--- config.mk ---
export PLATFORM = ihp-sg13g2
export DESIGN_NAME = div_arbiter
export DESIGN_NICKNAME = d
export VERILOG_FILES = /design/src/rtl/div_arbiter.sv
export SDC_FILE = /design/constraint.sdc
export NUM_CORES = 1
export LEC_CHECK = 0
export BUFFER_PORTS_ARGS = -buffer_cell sg13g2_buf_2
export CORE_ASPECT_RATIO = 0.9
export CORE_MARGIN = 24
export CORE_UTILIZATION = 53
export DETAILED_ROUTE_END_ITERATION = 6
export HOLD_SLACK_MARGIN = 0.08
export PLACE_DENSITY = 0.87
export SYNTH_ARGS = -nofsm -noshare
export SYNTH_HDL_FRONTEND = slang
export SYNTH_SLANG_ARGS = --single-unit
export TNS_END_PERCENT = 5
--- constraint.sdc ---
create_clock -name clk -period 3.08 [get_ports clk]
set_clock_uncertainty 0.05 [all_clocks]
set_input_delay 0.77 -clock clk [delete_from_list [all_inputs] [get_ports clk]]
set_output_delay 0.77 -clock clk [all_outputs]
set_load 0.01 [all_outputs]
--- src/rtl/div_arbiter.sv ---
// Round-robin arbiter that shares one sequential divider among N_REQ requesters.
// A winner's operands are latched at grant, divide-by-zero is answered locally,
// and a watchdog bounds the wait on the divider.
//
// state    | meaning
// ---------+-------------------------------------------------------------
// ST_IDLE  | no transaction; arbitrate, grant and latch operands
// ST_START | one-cycle div_start pulse to the divider
// ST_WAIT  | wait for div_ready, watchdog counting down
// ST_ZERO  | divisor was zero; build the error result without the divider
// ST_DONE  | rsp_valid strobe, advance the round-robin pointer
module div_arbiter #(
   parameter int N_REQ   = 4,
   parameter int W       = 8,
   parameter int TIMEOUT = 64
) (
   input  logic               clk,
   input  logic               rst,
   input  logic [N_REQ-1:0]   req,
   input  logic [N_REQ*W-1:0] req_dividend,
   input  logic [N_REQ*W-1:0] req_divisor,
   output logic [N_REQ-1:0]   gnt,
   output logic               rsp_valid,
   output logic [2:0]         rsp_id,
   output logic [W-1:0]       rsp_quo,
   output logic [W-1:0]       rsp_rem,
   output logic               rsp_err,
   output logic               busy,
   output logic               div_start,
   output logic [W-1:0]       div_dividend,
   output logic [W-1:0]       div_divisor,
   input  logic               div_ready,
   input  logic [W-1:0]       div_quo,
   input  logic [W-1:0]       div_rem
);

   localparam int WD_W = (TIMEOUT < 2) ? 1 : $clog2(TIMEOUT);

   typedef enum logic [2:0] {
      ST_IDLE  = 3'd0,
      ST_START = 3'd1,
      ST_WAIT  = 3'd2,
      ST_ZERO  = 3'd3,
      ST_DONE  = 3'd4
   } state_t;

   state_t         state;
   state_t         state_nxt;
   logic [2:0]     rr_ptr;
   logic [2:0]     lat_id;
   logic [WD_W-1:0] wd_cnt;
   logic [7:0]     req_pad;
   logic [7:0]     gnt_pad;
   logic [3:0]     idx;
   logic [2:0]     sel_id;
   logic           sel_vld;
   logic           grant_ok;
   logic [W-1:0]   sel_dividend;
   logic [W-1:0]   sel_divisor;

   // Round-robin pick: scan downward so the last hit is the first set bit at/after rr_ptr.
   always_comb begin
      req_pad = 8'(req);
      idx     = '0;
      sel_id  = '0;
      sel_vld = 1'b0;
      for (int k = N_REQ - 1; k >= 0; k--) begin
         idx = {1'b0, rr_ptr} + 4'(k);
         if (idx >= 4'(N_REQ)) begin
            idx = idx - 4'(N_REQ);
         end
         if (req_pad[idx[2:0]]) begin
            sel_vld = 1'b1;
            sel_id  = idx[2:0];
         end
      end
   end

   // gnt depends on req combinationally, so it is also masked while rst is low.
   assign grant_ok     = (state == ST_IDLE) && rst && sel_vld;
   assign sel_dividend = req_dividend[int'(sel_id) * W +: W];
   assign sel_divisor  = req_divisor[int'(sel_id) * W +: W];

   // State register.
   always_ff @(posedge clk) begin
      if (!rst) begin
         state <= ST_IDLE;
      end else begin
         state <= state_nxt;
      end
   end

   // Next-state decode and state-derived outputs.
   always_comb begin
      state_nxt = state;
      gnt_pad   = '0;
      gnt       = '0;
      div_start = 1'b0;
      rsp_valid = 1'b0;
      busy      = (state != ST_IDLE);
      case (state)
         ST_IDLE: begin
            if (grant_ok) begin
               gnt_pad   = 8'd1 << sel_id;
               gnt       = gnt_pad[N_REQ-1:0];
               state_nxt = (sel_divisor == '0) ? ST_ZERO : ST_START;
            end
         end
         ST_START: begin
            div_start = 1'b1;
            state_nxt = ST_WAIT;
         end
         ST_WAIT: begin
            if (div_ready || (wd_cnt == '0)) begin
               state_nxt = ST_DONE;
            end
         end
         ST_ZERO: begin
            state_nxt = ST_DONE;
         end
         ST_DONE: begin
            rsp_valid = 1'b1;
            state_nxt = ST_IDLE;
         end
         default: begin
            state_nxt = ST_IDLE;
         end
      endcase
   end

   // Operand latch, watchdog, result capture and pointer update.
   always_ff @(posedge clk) begin
      if (!rst) begin
         rr_ptr       <= '0;
         lat_id       <= '0;
         wd_cnt       <= '0;
         div_dividend <= '0;
         div_divisor  <= '0;
         rsp_id       <= '0;
         rsp_quo      <= '0;
         rsp_rem      <= '0;
         rsp_err      <= 1'b0;
      end else begin
         case (state)
            ST_IDLE: begin
               if (grant_ok) begin
                  div_dividend <= sel_dividend;
                  div_divisor  <= sel_divisor;
                  lat_id       <= sel_id;
               end
            end
            ST_START: begin
               wd_cnt <= WD_W'(TIMEOUT - 1);
            end
            ST_WAIT: begin
               if (div_ready) begin
                  rsp_quo <= div_quo;
                  rsp_rem <= div_rem;
                  rsp_err <= 1'b0;
                  rsp_id  <= lat_id;
               end else if (wd_cnt == '0) begin
                  rsp_quo <= '1;
                  rsp_rem <= '0;
                  rsp_err <= 1'b1;
                  rsp_id  <= lat_id;
               end else begin
                  wd_cnt <= wd_cnt - 1'b1;
               end
            end
            ST_ZERO: begin
               rsp_quo <= '1;
               rsp_rem <= div_dividend;
               rsp_err <= 1'b1;
               rsp_id  <= lat_id;
            end
            ST_DONE: begin
               rr_ptr <= (lat_id == 3'(N_REQ - 1)) ? 3'd0 : lat_id + 3'd1;
               wd_cnt <= '0;
            end
            default: begin
            end
         endcase
      end
   end

endmodule

Word-level counts from Yosys, hierarchy flattened
Cells that the tools add are included.
Widths: inputs -> output; s select.
{ "word_totals": {"output_inout_bits": 43, "ff_bits": 51, "wordCells": 97} }
{ "op_classes": {"addsub": 9, "n_reduce_logical": 13, "n_eq_ne": 10, "mux": 44, "shift": 3, "magnitude_cmp": 8} }
{ "ops": {"columns": ["op", "n"], "rows": [
  ["$shiftx 32x7->8", 2],
  ["$mux 3", 13],
  ["$mux 8", 4],
  ["$pmux 8 s2", 2],
  ["$pmux 6 s3", 1],
  ["$lt 3x4->1 const B", 4],
  ["$bmux 1 s3", 4],
  ["$ge 4x3->1 const B", 3],
  ["$mux 1", 12],
  ["$mux 6", 2],
  ["$pmux 3 s4", 1],
  ["$sub 3x3->3 const B", 4],
  ["$eq 3x2->1 const B", 3],
  ["$add 3x2->4 const B", 2],
  ["$logic_not 8->1", 1],
  ["$mux 4", 2],
  ["$ne 2x2->1 const B", 4],
  ["$logic_not 6->1", 1],
  ["$pmux 3 s2", 1],
  ["$reduce_and 2->1", 3],
  ["$reduce_bool 3->1", 2],
  ["$sub 6x1->6 const B", 1],
  ["$add 3x1->4 const B", 1],
  ["$shl 1x3->4 const A", 1],
  ["12 further kinds", 13]
]} }

Depth between registers and ports, before layout
Gate-level depths: netlist of run 1.
{ "depth": {"word_depth": 14, "mapped_depth": 9, "ltp_nobuf": 7} }

Worst setup path after synthesis of run 1
No wires, ideal clock.
{ "synth_timing": {"path_kind": "input-to-output", "from": "input req[0]", "to": "output gnt[1]", "arrival_ps": 1647, "n_path_buf": 2, "stages": 6, "setup_slack_ps": 613, "path_cell_list": "mux2_1 > a221oi_1 > buf_2 > buf_8 > nand2_1 > nor2_1"} }
{ "synth_between": {"elab_chain_len": 9, "word_cells_on_any_way": 20, "cone_classes": "shift (1); mux (18); reduce/logical (1)"} }
{ "synth_lines": {"columns": ["item", "line_no", "source"], "rows": [
  ["start: declaration", "19", "input logic [N_REQ-1:0] req,"],
  ["$bmux 1 s3", "72", "if (req_pad[idx[2:0]]) begin"],
  ["$mux 1 (not written as such)", "72", null],
  ["$mux 3 / $mux 1 (equally long branches) (4 in a row)", "72", null],
  ["$shl 1x3->4 / $logic_and 1x1->1 (equally long branches)", "104, 80", null],
  ["$mux 4 (*)", "103", "if (grant_ok) begin"],
  ["$mux 4 (*)", "101", "case (state)"],
  ["end: declaration", "22", "output logic [N_REQ-1:0] gnt,"]
]} }
Mark *: on every way between the ends. The rest lies on a longest branch, timed or not. The select of a mux whose other input is x is not followed.

Final worst setup path of run 1
{ "layout_timing": {"from": "input req[0]", "to": "output gnt[2]"} }
Same word-level chain as after synthesis.

==> results of run 1 <==
[kinds of logic (layout without fill, tap and decap cells)]
family | after synthesis | after routing | share of synthesized area
mux | 19 | 19 | 0.127
compound gates | 68 | 68 | 0.130
xor+xnor | 1 | 1 | 0.00286
flops | 48 | 48 | 0.464
other cells | 2 | 49 | 0.00286
buf+inv | 42 | 181 | 0.0594
simple gates | 132 | 132 | 0.215
[report_power, final]
part	total, mW	internal [mW]	switching, mW
clock network	0.235	0.107	0.128
registers	0.978	0.942	0.0357
logic	0.323	0.152	0.171
total	1.54	1.20	0.334
[how the worst min path moves through the flow]
stage / startpoint / to / slack, ns / depth (start not counted)
after global routing: rsp_quo[5] / rsp_quo[5] / 0.26 / 2
after global placement: rsp_quo[3] / rsp_quo[3] / 0.22 / 2
final: rsp_quo[3] / rsp_quo[3] / 0.24 / 2
after floorplan: wd_cnt[3] / wd_cnt[3] / 0.24 / 2
after CTS: rsp_quo[5] / rsp_quo[5] / 0.24 / 2
after detailed placement: rsp_quo[5] / rsp_quo[5] / 0.23 / 2
[per-stage QoR]
step	total power [mW]	instances	hold WS, ns	worst slack [ns]
3_3_place_gp	1.30	489	0.224	0.578
5_1_grt	1.61	498	0.256	0.460
3_5_place_dp	1.31	489	0.228	0.504
4_1_cts	1.54	498	0.242	0.544
6_report	1.54	498	0.244	0.540
2_1_floorplan	1.17	359	0.240	0.613
[routing by layer]
layer,global-route usage,vias to the layer above
Metal4,0.000858,2
Metal1,-,1456
Metal2,0.209,1194
Metal5,0,-
Metal3,0.131,45
[registers in the layout, indices dropped and copies added, names as in the netlist]
signal	count
rsp_quo	8
rsp_id	2
rsp_err	1
wd_cnt	6
rsp_rem	8
div_dividend	8
state	3
rr_ptr	2
lat_id	2
div_divisor	8
[critical path, delay by kind of cell]
family,cells,cell delay [ns]
buf+inv,3,0.38
simple gates,4,0.58
[cell type report]
cell class,instances,share of cell area
Multi-Input combinational cell,220,0.360
Sequential cell,48,0.352
Timing Repair Buffer,150,0.198
Tie cell,49,0.0532
Clock buffer,9,0.0195
Inverter,22,0.0179
[placed cells by master (no fill, tap or decap)]
cell type / instances
sg13g2_tiehi: 48
sg13g2_nand2b_1: 7
sg13g2_a21oi_1: 38
sg13g2_nand4_1: 1
sg13g2_buf_2: 128
sg13g2_mux2_1: 4
sg13g2_mux4_1: 15
sg13g2_nand3_1: 24
sg13g2_nor2_1: 23
sg13g2_dfrbpq_1: 48
sg13g2_xnor2_1: 1
sg13g2_or4_1: 2
sg13g2_or2_1: 1
sg13g2_nor2_2: 1
sg13g2_o21ai_1: 22
sg13g2_and2_1: 5
sg13g2_or3_1: 1
sg13g2_buf_1: 22
sg13g2_tielo: 1
sg13g2_a221oi_1: 6
sg13g2_nor4_2: 1
sg13g2_a21o_1: 2
sg13g2_nand2_1: 54
sg13g2_nor2b_1: 6
sg13g2_inv_1: 22
sg13g2_buf_4: 9
sg13g2_nor3_1: 6
==> results.sh, run 1 <==
export IMPL_n_tap_cell=0
export IMPL_detailroute_via_count=2697
export IMPL_run_status="finished, final reports clean"
export IMPL_worstPathRequired_ns=2.26
export IMPL_cpPeakStageDelay_ns=0.19
export IMPL_rsz_0062_raised_after_global_routing="false"
export IMPL_min_period_over_period=0.825
export IMPL_cts_reportedPaths_clkPinSlew_ns=0.05
export IMPL_clk_root_buffer_cell="sg13g2_buf_4"
export IMPL_drive_above_1_share=0.279
export IMPL_finalWirelength_um=12900
export IMPL_routed_top_layer="Metal5"
export IMPL_cp_startpoint="req[0]"
export IMPL_fraction_of_post_synthesis_cell_area_in_the_top_cell_type_by_area=0.464
export IMPL_finalHoldViolations=0
export IMPL_cts_tree="done"
export IMPL_avgRoutedWirePerCell_um=26.0
export IMPL_gp_congestion=0.639
export IMPL_endpoint_of_the_most_critical_setup_path="gnt[2]"
export IMPL_cap_viol_max_count=0
export IMPL_fin_setup_tns_ns=0
export IMPL_metal4RoutedLength_um=167
export IMPL_num_fill_cells=410
export IMPL_synth_seq_cells=48
export IMPL_sequential_area_mm2=0.00235
export IMPL_p_per_area_mw_per_mm2=230
export IMPL_cts_hold_buffers_added=0
export IMPL_yosysTopAreaCell="sg13g2_dfrbpq_1"
export IMPL_grt_pass1_wl_um=19400
export IMPL_number_of_max_fanout_violations_in_the_final_report=0
export IMPL_metal3RoutedLength_um=5510
export IMPL_worst_setup_path_type="input pin to output port"
export IMPL_final_net_count=587
export IMPL_post_cts_setup_buffer_count=0
export IMPL_core_area_mm2=0.00893
export IMPL_synth_top_cells_by_count="sg13g2_nand2_1 (54), sg13g2_dfrbpq_1 (48), sg13g2_a21oi_1 (38), sg13g2_nand3_1 (24), sg13g2_nor2_1 (23)"
export IMPL_gr_usage_all_layers=0.0834
export IMPL_chipWidth_um=151
export IMPL_slew_limit_headroom=0.852
export IMPL_yosysUniqueCellTypes=27
export IMPL_antenna_cells=0
export IMPL_synthToLayoutAreaGrowth_pct=31.8
export IMPL_worst_ep_arrival_time_ns=1.72
export IMPL_cts_sinks=48
export IMPL_synthMostInstantiatedCell="sg13g2_nand2_1"
export IMPL_fp_row_count=23
export IMPL_drt_pre_antenna_iters=7
export IMPL_hold_path_class="register to register"
export IMPL_start_kind="input pin"
export IMPL_worst_r2r_startpoint="rr_ptr[1]"
export IMPL_worst_r2r_cell_count=8
export IMPL_total_cell_area_at_the_placement_stage_mm2=0.00655
export IMPL_avgSynthCellArea_um2=16.3
export IMPL_maxSlewViolCount=0
export IMPL_drt_vias_per_instance=5.42
export IMPL_remaining_design_rule_violation_count=0
export IMPL_design_area_mm2=0.00668
export IMPL_worst_setup_path_end_kind="output port"
export IMPL_dr_first_iter_drc_count=211
export IMPL_die_h_um=141
export IMPL_io_pins=130
export IMPL_timing_critical_path_mode_cell="sg13g2_buf_2"
export IMPL_initial_core_util=0.568
export IMPL_rr_endpoint="state[1]"
export IMPL_setup_viols_final=0
export IMPL_synthFlopType="sg13g2_dfrbpq_1"
export IMPL_clockBufferDepth=2
export IMPL_detail_route_wirelength_metal2_um=7230
export IMPL_synthesis_instances=312
export IMPL_setup_reg_to_reg_worst_slack_ns=1.11
export IMPL_grt_overflow=0
export IMPL_static_leakage_power_nw=180
export IMPL_timing_critical_path_fanout_max=8
export IMPL_detail_route_antenna_nets=0
export IMPL_numCtsBuffers=9
export IMPL_syn_area_mm2=0.00507
export IMPL_yosysSeqAreaShare=0.464
export IMPL_grt_antenna_before_repair=0
export IMPL_vias_in_the_first_global_route=2879
export IMPL_synth_warnings=1
export IMPL_grt_start_max_net_pins=9
export IMPL_io_buffer_count=128
export IMPL_detailed_placement_hpwl_um=11000
export IMPL_post_cts_resized=0
export IMPL_slew_at_the_pin_closest_to_its_max_slew_limit_ns=0.371
export IMPL_ir_drop_mv=2.48
export IMPL_synth_top_area_cells="sg13g2_dfrbpq_1 (46%), sg13g2_mux4_1 (11%), sg13g2_nand2_1 (7.7%)"
export IMPL_floorplan_die_area_mm2=0.0213
export IMPL_cells_along_the_critical_path="buf_2 > or4_1 > nor2b_1 > nand2_1 > buf_1 > nor3_1 > buf_2"
export IMPL_htree_num_levels=3
export IMPL_clk_insertion_delay_late_ns=0.24
export IMPL_maximum_operating_frequency_ghz=0.394
export IMPL_multi_input_area_mm2=0.00240
export IMPL_crit_slowest_cell="sg13g2_nand2_1"
export IMPL_postLayoutCoreUtil=0.748
export IMPL_min_period_ns=2.54
Note: power is estimated with default switching activity, not from simulation.
==> inputs of run 2 (changes only) <==
--- a/config.mk
+++ b/config.mk
@@ -8,10 +8,10 @@
 export BUFFER_PORTS_ARGS = -buffer_cell sg13g2_buf_2
 export CORE_ASPECT_RATIO = 0.9
 export CORE_MARGIN = 24
-export CORE_UTILIZATION = 53
+export CORE_UTILIZATION = 45
 export DETAILED_ROUTE_END_ITERATION = 6
 export HOLD_SLACK_MARGIN = 0.08
-export PLACE_DENSITY = 0.87
+export PLACE_DENSITY = 0.78
 export SYNTH_ARGS = -nofsm -noshare
 export SYNTH_HDL_FRONTEND = slang
 export SYNTH_SLANG_ARGS = --single-unit
==> constraint.sdc (replaced) <==
create_clock -name clk -period 2.1 [get_ports clk]
set_clock_uncertainty 0.05 [all_clocks]
set_input_delay 0.525 -clock clk [delete_from_list [all_inputs] [get_ports clk]]
set_output_delay 0.525 -clock clk [all_outputs]
set_load 0.01 [all_outputs]
==> run 2 against run 1 <==
Register-to-register slack lost 0.69 ns. Worst hold slack got worse by 0.0033 ns. Critical endpoint is now gnt[0]. Critical path type unchanged. Sequential share of layout area decreased by 0.24 points. Combinational power is 47% higher. Cell count increased by 1.0%. Die area up 12%. Clock power rose by 47%.
==> results.sh, run 2 (synthesis gave the netlist of run 1 again) <==
export IMPL_min_period_ns=1.97
export IMPL_post_cts_resized=0
export IMPL_netSwitchingFraction=0.216
export IMPL_cts_sinks=48
export IMPL_grt_pass1_wl_um=19600
export IMPL_timing_critical_path_mode_cell="sg13g2_buf_2"
export IMPL_internal_power_mw=1.77
export IMPL_avgRoutedWirePerCell_um=26.0
export IMPL_cells_along_the_critical_path="buf_2 > mux2_1 > a221oi_1 > buf_2 > buf_2 > nor3_1 > buf_2"
export IMPL_rsz_0062_raised_after_global_routing="false"
export IMPL_worst_setup_path_type="input pin to output port"
export IMPL_hold_path_class="register to register"
export IMPL_p_per_area_mw_per_mm2=335
export IMPL_ir_drop_mv=4.92
export IMPL_sequential_area_mm2=0.00235
export IMPL_cts_reportedPaths_clkPinSlew_ns=0.04
export IMPL_combinationalPowerShare=0.210
export IMPL_min_period_over_period=0.937
export IMPL_gr_usage_all_layers=0.0743
export IMPL_commonest_non_fill_non_tap_cell_in_the_layout="sg13g2_buf_2"
export IMPL_dr_first_iter_drc_count=225
export IMPL_cap_viol_max_count=0
export IMPL_setup_reg_to_reg_worst_slack_ns=0.42
export IMPL_detailroute_via_count=2686
export IMPL_p_sw_mw=0.486
export IMPL_n_tap_cell=0
export IMPL_slew_at_the_pin_closest_to_its_max_slew_limit_ns=0.398
export IMPL_slew_limit_headroom=0.841
export IMPL_cts_hold_buffers_added=0
export IMPL_final_net_count=592
export IMPL_grt_overflow=0
export IMPL_timing_critical_path_fanout_max=8
export IMPL_setup_viols_final=0
export IMPL_worst_hold_path_num_cells=2
export IMPL_finalWorstSetupSlack_ns=0.133
export IMPL_clk_insertion_delay_late_ns=0.23
export IMPL_run_status="finished, final reports clean"
export IMPL_post_cts_setup_buffer_count=0
export IMPL_die_h_um=149
export IMPL_place_ws_ns=0.0825
export IMPL_floorplan_die_area_mm2=0.0238
export IMPL_worst_setup_path_end_kind="output port"
export IMPL_numCtsBuffers=9
export IMPL_rr_endpoint="state[1]"
export IMPL_crit_slowest_cell="sg13g2_buf_2"
export IMPL_detail_route_antenna_nets=0
export IMPL_share_of_total_power_in_sequential_cells=0.636
export IMPL_initial_core_util=0.480
export IMPL_number_of_max_fanout_violations_in_the_final_report=0
export IMPL_worstHoldEndpoint="rsp_quo[1]"
export IMPL_detailed_placement_hpwl_um=11200
export IMPL_worstPathRequired_ns=1.52
export IMPL_clockBufferDepth=2
export IMPL_start_kind="input pin"
export IMPL_clock_network_power_share=0.154
export IMPL_cp_startpoint="req[2]"
export IMPL_fin_setup_tns_ns=0
export IMPL_htree_num_levels=3
export IMPL_gp_congestion=0.601
export IMPL_core_area_mm2=0.0106
export IMPL_cpPeakStageDelay_ns=0.17
export IMPL_io_buffer_count=128
export IMPL_layout_cells_most_common_list="sg13g2_buf_2 (133), sg13g2_nand2_1 (54), sg13g2_dfrbpq_1 (48), sg13g2_tiehi (48), sg13g2_a21oi_1 (38)"
export IMPL_grt_antenna_before_repair=0
export IMPL_chipWidth_um=160
export IMPL_vias_in_the_first_global_route=2844
export IMPL_drive_above_1_share=0.286
export IMPL_worst_r2r_startpoint="rr_ptr[1]"
export IMPL_drt_pre_antenna_iters=4
export IMPL_finalHoldViolations=0
export IMPL_antenna_cells=0
export IMPL_maxSlewViolCount=0
export IMPL_static_leakage_power_nw=269
export IMPL_cts_tree="done"
export IMPL_grt_start_max_net_pins=9
export IMPL_fp_row_count=25
export IMPL_synthToLayoutAreaGrowth_pct=32.7
export IMPL_drt_vias_per_instance=5.34
export IMPL_multi_input_area_mm2=0.00240
export IMPL_finalWirelength_um=13100
export IMPL_remaining_design_rule_violation_count=0
export IMPL_clk_root_buffer_cell="sg13g2_buf_4"
export IMPL_worst_r2r_cell_count=8
export IMPL_worst_hold_path_startpoint="rsp_quo[1]"
export IMPL_worst_ep_arrival_time_ns=1.39
export IMPL_io_pins=130
export IMPL_maximum_operating_frequency_ghz=0.508
export IMPL_num_fill_cells=588
-- run 2: changes by cell type in the layout (fill, tap and decap cells not counted), sizes merged --
cell,change
buf,+5
-- run 2: final cells by class --
cell class,count,area share
sequential,48,0.350
timing repair buffer,155,0.203
clock buffer,9,0.0194
tie,49,0.0529
inverter,22,0.0178
multi-input combinational,220,0.357
-- run 2: through the flow --
stage | hold WS (ns) | instance area (um2) | util | power [mW] | instances
after floorplan | 0.240 | 5410 | - | 1.72 | 359
after global routing | 0.255 | 6730 | 0.637 | 2.36 | 503
after global placement | 0.225 | 6600 | 0.624 | 1.91 | 494
final | 0.241 | 6730 | 0.637 | 2.25 | 503
after CTS | 0.241 | 6730 | 0.637 | 2.26 | 503
after detailed placement | 0.228 | 6600 | 0.624 | 1.92 | 494
-- run 2: layer usage --
| layer | part of all wire | global-route usage | wire length (um) | up-vias |
|---|---|---|---|---|
| Metal5 | 0.00031 | 0 | 4 | - |
| Metal4 | 0.017 | 0 | 226 | 2 |
| Metal3 | 0.42 | 0.113 | 5550 | 45 |
| Metal2 | 0.56 | 0.195 | 7300 | 1175 |
| Metal1 | - | - | - | 1464 |
-- run 2: worst max-delay path, delay by kind of cell --
family	cells	cell delay [ns]
buffers and inverters	4	0.52
multiplexers	1	0.12
AO/OA/AOI/OAI	1	0.16
AND/OR/NAND/NOR	1	0.06
-- run 2: power groups by stage --
stage | combinational, mW | sequential, mW | clock, mW
detailed placement | 0.473 | 1.45 | 0
global placement | 0.464 | 1.44 | 0
floorplan | 0.271 | 1.45 | 0
global route | 0.525 | 1.44 | 0.392
finish | 0.474 | 1.43 | 0.346
CTS | 0.475 | 1.43 | 0.358
-- run 2: worst max path at each step --
stage	slack [ns]	endpoint	depth (start not counted)
detailed placement	0.08	state[1]	9
finish	0.13	gnt[0]	7
global placement	0.14	state[1]	9
global route	0.04	gnt[3]	7
CTS	0.13	gnt[0]	7
floorplan	0.12	gnt[1]	6
==> inputs of run 3 (changes only) <==
==> config.mk (replaced) <==
export PLATFORM = ihp-sg13g2
export DESIGN_NAME = div_arbiter
export DESIGN_NICKNAME = d
export VERILOG_FILES = /design/src/rtl/div_arbiter.sv
export SDC_FILE = /design/constraint.sdc
export NUM_CORES = 1
export LEC_CHECK = 0
export CORE_ASPECT_RATIO = 0.9
export CORE_MARGIN = 24
export CORE_UTILIZATION = 56
export DETAILED_ROUTE_END_ITERATION = 6
export DONT_BUFFER_PORTS = 1
export HOLD_SLACK_MARGIN = 0.08
export PLACE_DENSITY = 0.77
export SYNTH_ARGS = -nofsm -noshare
export SYNTH_HDL_FRONTEND = slang
export SYNTH_SLANG_ARGS = --single-unit
export TNS_END_PERCENT = 5
==> run 3 against run 2 <==
Critical path type unchanged. Maximum frequency grew 0.18%. Combinational power shrank 32%. Non-clock buffer count shrank 136. Critical endpoint is now gnt[1]. Critical path depth shrank 1.
==> results.sh, run 3 (synthesis gave the netlist of run 1 again) <==
export IMPL_run_status="finished, final reports clean"
export IMPL_clk_insertion_delay_late_ns=0.22
export IMPL_metal4RoutedLength_um=407
export IMPL_post_cts_resized=0
export IMPL_drive_above_1_share=0.0409
export IMPL_min_period_over_period=0.935
export IMPL_chipWidth_um=148
export IMPL_gr_usage_all_layers=0.0755
export IMPL_worst_ep_arrival_time_ns=1.39
export IMPL_fp_row_count=23
export IMPL_metal3RoutedLength_um=5010
export IMPL_cts_tree="done"
export IMPL_total_cell_area_at_the_placement_stage_mm2=0.00540
export IMPL_ir_drop_mv=2.70
export IMPL_vias_in_the_first_global_route=2318
export IMPL_htree_num_levels=3
export IMPL_multi_input_area_mm2=0.00240
export IMPL_grt_overflow=0
export IMPL_fin_setup_tns_ns=0
export IMPL_cpPeakStageDelay_ns=0.27
export IMPL_place_ws_ns=0.126
export IMPL_detail_route_antenna_nets=0
export IMPL_antenna_cells=0
export IMPL_worst_setup_path_type="input pin to output port"
export IMPL_drt_pre_antenna_iters=4
export IMPL_remaining_design_rule_violation_count=0
export IMPL_worst_setup_path_end_kind="output port"
export IMPL_design_area_mm2=0.00553
export IMPL_rsz_0062_raised_after_global_routing="false"
export IMPL_n_tap_cell=0
export IMPL_finalHoldViolations=0
export IMPL_synthToLayoutAreaGrowth_pct=8.98
export IMPL_slew_limit_headroom=0.853
export IMPL_min_period_ns=1.96
export IMPL_setup_viols_final=0
export IMPL_cts_sinks=48
export IMPL_finalWirelength_um=11600
export IMPL_slew_at_the_pin_closest_to_its_max_slew_limit_ns=0.368
export IMPL_numCtsBuffers=9
export IMPL_static_leakage_power_nw=218
export IMPL_cap_viol_max_count=0
export IMPL_detailed_placement_hpwl_um=9860
export IMPL_clockBufferDepth=2
export IMPL_io_buffer_count=0
export IMPL_postLayoutCoreUtil=0.637
export IMPL_floorplan_die_area_mm2=0.0205
export IMPL_hold_path_class="register to register"
export IMPL_cts_reportedPaths_clkPinSlew_ns=0.04
export IMPL_gp_congestion=0.640
export IMPL_drt_vias_per_instance=6.31
export IMPL_layout_cells_most_common_list="sg13g2_nand2_1 (54), sg13g2_dfrbpq_1 (48), sg13g2_tiehi (48)"
export IMPL_core_area_mm2=0.00868
export IMPL_detail_route_wirelength_metal2_um=6180
export IMPL_post_layout_nonfiller_instances=367
export IMPL_num_fill_cells=447
export IMPL_number_of_max_fanout_violations_in_the_final_report=0
export IMPL_grt_pass1_wl_um=16800
export IMPL_initial_core_util=0.584
export IMPL_crit_slowest_cell="sg13g2_a221oi_1"
export IMPL_dr_first_iter_drc_count=166
export IMPL_cells_along_the_critical_path="nand2_1 > a221oi_1 > nor2_2 > buf_8 > buf_1 > nor2_1"
export IMPL_die_h_um=138
export IMPL_avgRoutedWirePerCell_um=31.6
export IMPL_grt_antenna_before_repair=0
export IMPL_final_net_count=456
export IMPL_maximum_operating_frequency_ghz=0.509
export IMPL_placed_cells_incl_taps=358
export IMPL_cts_hold_buffers_added=0
export IMPL_maxSlewViolCount=0
export IMPL_finalWorstSetupSlack_ns=0.136
export IMPL_commonest_non_fill_non_tap_cell_in_the_layout="sg13g2_nand2_1"
export IMPL_detailroute_via_count=2315
export IMPL_post_cts_setup_buffer_count=0
export IMPL_worstPathRequired_ns=1.52
export IMPL_timing_critical_path_fanout_max=8
export IMPL_p_per_area_mw_per_mm2=385
export IMPL_grt_start_max_net_pins=31
export IMPL_start_kind="input pin"
export IMPL_clk_root_buffer_cell="sg13g2_buf_4"
export IMPL_sequential_area_mm2=0.00235
export IMPL_io_pins=130
==> run 3: cell count changes in the layout (fill, tap and decap cells not counted) <==
cell,before,now
sg13g2_buf_2,133,2
sg13g2_buf_1,22,15
sg13g2_buf_4,9,10
sg13g2_buf_8,0,1
==> run 3: metrics by stage <==
step | total power, mW | hold slack, ns
finish | 2.13 | 0.274
global route | 2.22 | 0.295
CTS | 2.14 | 0.279
detailed placement | 1.80 | 0.266
global placement | 1.79 | 0.257
floorplan | 1.72 | 0.240
==> run 3: layout make-up <==
type,instances,share of cell area
timing repair buffer,19,0.0299
sequential,48,0.425
clock buffer,9,0.0236
tie,49,0.0643
inverter,22,0.0217
multi-input combinational,220,0.435
==> run 3: worst max-delay path: cells and delay by family <==
family                 cells  cell delay (ns)
AND/OR/NAND/NOR            3             0.39
AO/OA/AOI/OAI              1             0.27
buffers and inverters      2             0.22
==> run 3: metal layers <==
metal   part of all wire  up-vias  track usage
Metal2              0.53     1058        0.188
Metal4             0.035        0      0.00287
Metal5                 0        -            0
Metal1                 -     1193            -
Metal3              0.43       64        0.119
==> run 3: where the power goes <==
| group | internal [mW] | switching (mW) |
|---|---|---|
| clock | 0.157 | 0.183 |
| combinational | 0.141 | 0.180 |
| sequential | 1.38 | 0.0833 |
==> run 3: worst paths after layout <==
check / startpoint / end / slack (ns) / depth (start not counted)
worst max-delay path: req[0] / gnt[1] / 0.14 / 6
worst min-delay path: div_divisor[7] / div_divisor[7] / 0.27 / 2
worst min register to register: div_divisor[7] / div_divisor[7] / 0.27 / 2
worst max register to register: rr_ptr[1] / state[1] / 0.37 / 8
